`src/rtl/uart_cmd_framer_if.sv`:
```
// Bundles the receiver byte stream, the command handshake, the error pulses and the echo outputs.
// The framer connects through the slave modport and its environment through the master modport.
interface uart_cmd_framer_if;
    logic [7:0]  rx_data;
    logic        rx_valid;
    logic [7:0]  cmd_code;
    logic [7:0]  cmd_addr;
    logic        cmd_valid;
    logic        cmd_ready;
    logic        err_timeout;
    logic        err_range;
    logic        err_overrun;
    logic [15:0] echo_word;
    logic        echo_start;

    modport master (
        output rx_data, rx_valid, cmd_ready,
        input  cmd_code, cmd_addr, cmd_valid,
        input  err_timeout, err_range, err_overrun,
        input  echo_word, echo_start
    );

    modport slave (
        input  rx_data, rx_valid, cmd_ready,
        output cmd_code, cmd_addr, cmd_valid,
        output err_timeout, err_range, err_overrun,
        output echo_word, echo_start
    );
endinterface

```
`src/rtl/uart_cmd_framer.sv`:
```
// Groups UART bytes into {command, address} frames and offers them on a valid/ready handshake.
// Optional frame echo toward the transmitter is enabled by defining UART_CMD_ECHO_EN.
module uart_cmd_framer #(
    parameter int unsigned TIMEOUT_CYCLES = 110000,
    parameter logic [7:0]  CMD_MAX        = 8'h07,
    parameter logic [7:0]  ADDR_MAX       = 8'h1F
) (
    input logic              clk,
    input logic              rst_n,
    uart_cmd_framer_if.slave bus
);

    localparam int unsigned CNT_W = $clog2(TIMEOUT_CYCLES + 1);

    typedef enum logic [1:0] {
        IDLE      = 2'd0,
        WAIT_ADDR = 2'd1,
        HOLD      = 2'd2
    } state_t;

    state_t           state_q;
    logic [CNT_W-1:0] cnt_q;
    logic [7:0]       cmd_byte_q;
    logic [7:0]       cmd_code_q;
    logic [7:0]       cmd_addr_q;
    logic             cmd_valid_q;
    logic             err_timeout_q;
    logic             err_range_q;
    logic             err_overrun_q;
    logic             frame_ok;
    logic             frame_accept;

    // Frame is legal when the stored command is 1..CMD_MAX and the incoming address is in range.
    assign frame_ok     = (cmd_byte_q != 8'h00) && (cmd_byte_q <= CMD_MAX) &&
                          (bus.rx_data <= ADDR_MAX);
    assign frame_accept = (state_q == WAIT_ADDR) && bus.rx_valid && frame_ok;

    always_ff @(posedge clk) begin
        if (!rst_n) begin
            state_q       <= IDLE;
            cnt_q         <= '0;
            cmd_byte_q    <= 8'h00;
            cmd_code_q    <= 8'h00;
            cmd_addr_q    <= 8'h00;
            cmd_valid_q   <= 1'b0;
            err_timeout_q <= 1'b0;
            err_range_q   <= 1'b0;
            err_overrun_q <= 1'b0;
        end else begin
            err_timeout_q <= 1'b0;
            err_range_q   <= 1'b0;
            err_overrun_q <= 1'b0;
            unique case (state_q)
                IDLE: begin
                    if (bus.rx_valid) begin
                        cmd_byte_q <= bus.rx_data;
                        cnt_q      <= '0;
                        state_q    <= WAIT_ADDR;
                    end
                end
                WAIT_ADDR: begin
                    // A byte on the deadline cycle wins over the timeout.
                    if (bus.rx_valid) begin
                        if (frame_ok) begin
                            cmd_code_q  <= cmd_byte_q;
                            cmd_addr_q  <= bus.rx_data;
                            cmd_valid_q <= 1'b1;
                            state_q     <= HOLD;
                        end else begin
                            err_range_q <= 1'b1;
                            state_q     <= IDLE;
                        end
                    end else if (cnt_q == CNT_W'(TIMEOUT_CYCLES - 1)) begin
                        err_timeout_q <= 1'b1;
                        state_q       <= IDLE;
                    end else if (cnt_q != {CNT_W{1'b1}}) begin
                        cnt_q <= cnt_q + CNT_W'(1);
                    end
                end
                HOLD: begin
                    if (bus.cmd_ready) begin
                        cmd_valid_q <= 1'b0;
                        state_q     <= IDLE;
                    end
                    // Bytes arriving while a frame is held are dropped, even on the accept cycle.
                    if (bus.rx_valid) begin
                        err_overrun_q <= 1'b1;
                    end
                end
                default: begin
                    state_q <= IDLE;
                end
            endcase
        end
    end

    assign bus.cmd_code    = cmd_code_q;
    assign bus.cmd_addr    = cmd_addr_q;
    assign bus.cmd_valid   = cmd_valid_q;
    assign bus.err_timeout = err_timeout_q;
    assign bus.err_range   = err_range_q;
    assign bus.err_overrun = err_overrun_q;

`ifdef UART_CMD_ECHO_EN
    logic [15:0] echo_word_q;
    logic        echo_start_q;

    // Capture each accepted frame for the transmitter, pulsing start as cmd_valid rises.
    always_ff @(posedge clk) begin
        if (!rst_n) begin
            echo_word_q  <= 16'h0000;
            echo_start_q <= 1'b0;
        end else begin
            echo_start_q <= frame_accept;
            if (frame_accept) begin
                echo_word_q <= {cmd_byte_q, bus.rx_data};
            end
        end
    end

    assign bus.echo_word  = echo_word_q;
    assign bus.echo_start = echo_start_q;
`else
    logic unused_accept;
    assign unused_accept  = frame_accept;
    assign bus.echo_word  = 16'h0000;
    assign bus.echo_start = 1'b0;
`endif

endmodule

```
`src/flat_wrapper.sv`:
```
// flat-port wrapper written by rule: the top's interface ports become plain ports
module uart_cmd_framer_flat 
#(
    parameter int unsigned TIMEOUT_CYCLES = 110000,
    parameter logic [7:0]  CMD_MAX        = 8'h07,
    parameter logic [7:0]  ADDR_MAX       = 8'h1F
)
  (clk, rst_n, bus_rx_data, bus_rx_valid, bus_cmd_ready, bus_cmd_code, bus_cmd_addr, bus_cmd_valid, bus_err_timeout, bus_err_range, bus_err_overrun, bus_echo_word, bus_echo_start);
  uart_cmd_framer_if bus_i ();
  input logic clk;
  input logic rst_n;
  input wire logic [$bits(bus_i.rx_data)-1:0] bus_rx_data;
  input wire logic [$bits(bus_i.rx_valid)-1:0] bus_rx_valid;
  input wire logic [$bits(bus_i.cmd_ready)-1:0] bus_cmd_ready;
  output wire logic [$bits(bus_i.cmd_code)-1:0] bus_cmd_code;
  output wire logic [$bits(bus_i.cmd_addr)-1:0] bus_cmd_addr;
  output wire logic [$bits(bus_i.cmd_valid)-1:0] bus_cmd_valid;
  output wire logic [$bits(bus_i.err_timeout)-1:0] bus_err_timeout;
  output wire logic [$bits(bus_i.err_range)-1:0] bus_err_range;
  output wire logic [$bits(bus_i.err_overrun)-1:0] bus_err_overrun;
  output wire logic [$bits(bus_i.echo_word)-1:0] bus_echo_word;
  output wire logic [$bits(bus_i.echo_start)-1:0] bus_echo_start;
  assign bus_i.rx_data = bus_rx_data;
  assign bus_i.rx_valid = bus_rx_valid;
  assign bus_i.cmd_ready = bus_cmd_ready;
  assign bus_cmd_code = bus_i.cmd_code;
  assign bus_cmd_addr = bus_i.cmd_addr;
  assign bus_cmd_valid = bus_i.cmd_valid;
  assign bus_err_timeout = bus_i.err_timeout;
  assign bus_err_range = bus_i.err_range;
  assign bus_err_overrun = bus_i.err_overrun;
  assign bus_echo_word = bus_i.echo_word;
  assign bus_echo_start = bus_i.echo_start;
  uart_cmd_framer #(.TIMEOUT_CYCLES(TIMEOUT_CYCLES), .CMD_MAX(CMD_MAX), .ADDR_MAX(ADDR_MAX)) u_core (.clk(clk), .rst_n(rst_n), .bus(bus_i));
endmodule
```
`config.mk`:
```
export PLATFORM = ihp-sg13g2
export DESIGN_NAME = uart_cmd_framer_flat
export DESIGN_NICKNAME = d
export VERILOG_FILES = /design/src/rtl/uart_cmd_framer_if.sv /design/src/rtl/uart_cmd_framer.sv /design/src/flat_wrapper.sv
export SDC_FILE = /design/constraint.sdc
export NUM_CORES = 1
export LEC_CHECK = 0
export BUFFER_PORTS_ARGS = -buffer_cell sg13g2_buf_2
export CAP_MARGIN = 5
export CELL_PAD_IN_SITES_DETAIL_PLACEMENT = 0
export CELL_PAD_IN_SITES_GLOBAL_PLACEMENT = 1
export CORE_UTILIZATION = 47
export DETAILED_ROUTE_END_ITERATION = 8
export GPL_TIMING_DRIVEN = 0
export HOLD_SLACK_MARGIN = 0.12
export PLACE_DENSITY_LB_ADDON = 0.1
export SYNTH_ARGS = -nofsm -noshare
export SYNTH_HDL_FRONTEND = slang
export SYNTH_SLANG_ARGS = --single-unit
```
`constraint.sdc`:
```
create_clock -name clk -period 2.12 [get_ports clk]
set_clock_uncertainty 0.15 [all_clocks]
set_input_delay 0.212 -clock clk [delete_from_list [all_inputs] [get_ports clk]]
set_output_delay 0.212 -clock clk [all_outputs]
set_load 0.005 [all_outputs]
```
==> metrics.md <==
| Metric | Value |
|---|---|
| Worst path top cell family by delay | `buffers and inverters` |
| # port buffers | `30` |
| CTS tree | `done` |
| Clk pwr share | `21.4%` |
| Cell internal pwr | `1410 uW` |
| Max Slew Vio Count | `0` |
| Total wire length | `8370 um` |
| RSZ-0062 raised after global routing | `no` |
| Crit path launch | `bus_rx_data[7]` |
| Clock sinks | `47` |
| Syn Std Cell Area | `4330 um^2` |
| Switching power | `263 uW` |
| H-Tree Depth | `3` |
| Ant. Diodes | `0` |
| Max-slew headroom | `85.8%` |
| Vias in the first global route | `2112` |
| Largest family of logic cells by synthesized area | `simple AND/OR/NAND/NOR gates` |
| Cts bufs inserted | `9` |
| Antenna viol nets, final | `0` |
| Crit path launch type | `input pin` |
| Flop pwr share | `72.7%` |
| Crit path top cell by count | `buf_1` |
| Clk root buf | `buf_4` |
| Hold Violations, Final | `0` |
| # fillers | `517` |
| Max Clk Rate | `539 MHz` |
| Vias | `2078` |
| CP max stage delay | `0.36 ns` |
| Final min period | `1.85 ns` |
| Initial antenna violation count | `0` |
| Final setup vio count | `0` |
| Max FO, Critical Path | `8` |
| Max-fanout violation count | `0` |
| Initial Utilization | `48.0%` |
| Mux share of post-synthesis cell area | `3.77%` |
| Slew @ Worst Pin | `0.357 ns` |
| CTS clk-pin slew, worst paths | `0.05 ns` |
| Leakage power | `0.240 uW` |
| Later-pin clock latency in the skew report | `0.24 ns` |
| GR Util All Layers | `7.01%` |
| Crit-path cells | `dlygate4sd3_1, buf_2, nor4_1, nand3_1, buf_1, buf_1, nor2_1, buf_2, buf_1, nand2_1, a21oi_1` |
| Simple-gate share of the synthesized area | `26.4%` |
| Layout area overhead | `25.9%` |
| Setup_tns | `0 ns` |
| Pre-antenna DRT Iters | `4` |
| DRC viols | `0` |
| Final net count | `402` |
| Number of well taps | `0` |
| Sw frac | `15.8%` |
| Hold crit path type | `reg2reg` |
| Yosys cell types | `32` |
| First-pass GRT wire length | `13600 um` |
| Core Region | `9030 um^2` |
| Maximum vdd drop | `2410 uV` |
| Crit Reg-Reg Startpoint | `u_core.cnt_q[0]` |
| Compound-cell area share of the yosys netlist | `9.51%` |
| Global route overflow | `0` |
| Tot Pwr | `1670 uW` |
| Logic pwr share | `5.9%` |
| Tcrit/Tclk final | `87.5%` |
| Hold_sp | `u_core.bus.cmd_code[7]` |
| Vias per cell | `5.34` |
| Global placement routability congestion | `0.474` |
| Die area | `17200 um^2` |
| WL per Instance | `21.5 um` |
| Synth Instances | `263` |
| Hold slack | `0.124 ns` |
| Max cap viols | `0` |
| Worst setup path category | `in2reg` |
| Clock buffer depth | `2` |
| Largest net degree at the start of global routing | `9` |
| Row cnt | `25` |
| Synth area leader | `dfrbpq_1` |
| Xor and xnor fraction of the mapped netlist area | `0%` |
| Die Span Y | `131 um` |
| Top-area cell type share of the netlist area | `53.1%` |
| Dominant cells by area after synthesis | `dfrbpq_1 53%, a21oi_1 5.2%, nand2_1 5.2%` |
| Worst Setup End Kind | `flip-flop` |
| I/O Pins | `49` |
| CP Data Arrival Time | `1.81 ns` |
| WP buf/inv | `6` |
| Outcome | `complete, no violations` |
| Synthesis warning total | `1` |
| Fraction of layout cells with a size suffix above 1 | `12.6%` |
| Syn Area/Cell | `16.5 um^2` |
| Number of synthesized register bits | `47` |
| Initial drt markers | `200` |
| Post-synthesis sequential area ratio | `53.1%` |
| CP max-delay cell | `dlygate4sd3_1` |
| Die span in x | `131 um` |
| Post-DP HPWL | `6410 um` |
| Pwr dens | `306 nW/um^2` |
| CP required | `2.08 ns` |
[layout by cell type (no fill, tap or decap), drive strengths merged, types with 12 or more instances in the layout]
| master | Yosys | final |
|---|---|---|
| a21oi | 26 | 26 |
| and2 | 15 | 15 |
| buf | 28 | 81 |
| dfrbpq | 47 | 47 |
| nand2 | 31 | 31 |
| nand4 | 12 | 12 |
| nor2 | 20 | 20 |
| o21ai | 16 | 16 |
| tiehi | 1 | 47 |
| tielo | 1 | 17 |
[state kept, by name, summed over array words and instances, names as in the netlist]
| register | flops |
|---|---|
| u_core.bus.err_timeout | 1 |
| u_core.bus.err_range | 1 |
| u_core.bus.cmd_addr | 8 |
| u_core.bus.cmd_code | 8 |
| u_core.state_q | 2 |
| u_core.bus.err_overrun | 1 |
| u_core.cmd_byte_q | 8 |
| u_core.cnt_q | 17 |
| u_core.bus.cmd_valid | 1 |
[repair_timing]
item / in CTS / in global routing
setup buffers: 0 / 0
hold buffers: 10 / 0
gates resized for setup: 0 / 0
setup endpoints to repair: 0 / 0
hold endpoints to repair: 17 / 0
[worst reg2reg max path, delay by kind of cell, from the launching register on]
family | cells | stage delay, ns
compound gates | 1 | 0.13
buf+inv | 2 | 0.22
flops | 1 | 0.23
mux | 1 | 0.17
simple gates | 3 | 0.66
[layer usage]
metal / up-vias / wire length [um] / GRT usage, %
Metal4: 0 / 262 / 0
Metal5: - / 0 / 0
Metal3: 44 / 3600 / 10.3
Metal1: 1107 / - / -
Metal2: 927 / 4510 / 18.9
[worst paths after layout]
path	end	cells past startpoint	slack, ns
max	u_core.bus.cmd_addr[4]	11	0.27
min	u_core.bus.cmd_code[7]	1	0.12
max reg2reg	u_core.cnt_q[13]	7	0.44
min reg2reg	u_core.bus.cmd_code[7]	1	0.12
[power groups by stage]
stage	clock network, uW	registers [uW]	logic, uW
5_1_grt	399	1210	111
3_5_place_dp	0	1230	83.2
2_1_floorplan	0	1230	54.8
3_3_place_gp	0	1230	78.0
4_1_cts	369	1210	94.6
6_report	358	1210	97.9
[cell usage after synthesis]
library cell	n
a21o_1	2
or3_2	1
nand4_1	12
buf_1	23
or2_1	1
and4_1	2
mux2_1	9
buf_8	2
or4_1	1
nor4_1	3
nand3b_1	1
buf_4	1
nand2b_1	4
nor4_2	1
o21ai_1	16
a21oi_2	1
nor2_1	20
nor3_2	1
nor2b_2	1
nor2b_1	6
dfrbpq_1	47
nand3_1	8
tiehi	1
tielo	1
and3_1	8
nand2_1	31
nor3_1	6
inv_1	9
or3_1	2
a21oi_1	25
buf_2	2
and2_1	15
[through the flow]
| stage | instance area [um^2] | std cells | util (%) | setup WS (ns) |
|---|---|---|---|---|
| floorplan | 4780 | 325 | - | 0.815 |
| global placement | 5050 | 355 | 56.0 | 0.623 |
| detailed placement | 5160 | 369 | 57.1 | 0.393 |
| CTS | 5460 | 389 | 60.4 | 0.265 |
| global route | 5460 | 389 | 60.4 | 0.123 |
| finish | 5460 | 389 | 60.4 | 0.266 |
[layout make-up]
class / count / area (um^2) / area share [%]
Sequential cell: 47 / 2300 / 42.2
Multi-Input combinational cell: 177 / 1720 / 31.5
Timing Repair Buffer: 54 / 537 / 9.84
Tie cell: 64 / 464 / 8.51
Buffer: 28 / 247 / 4.52
Clock buffer: 9 / 131 / 2.39
Inverter: 9 / 49.0 / 0.898
Clock inverter: 1 / 5.44 / 0.0998
[kinds of logic (layout without fill, tap and decap cells)]
kind of cell | Yosys count | after routing
buf+inv | 37 | 101
simple gates | 124 | 124
flops | 47 | 47
compound gates | 44 | 44
other cells | 2 | 64
mux | 9 | 9
Power figures use the tool's default switching activity.
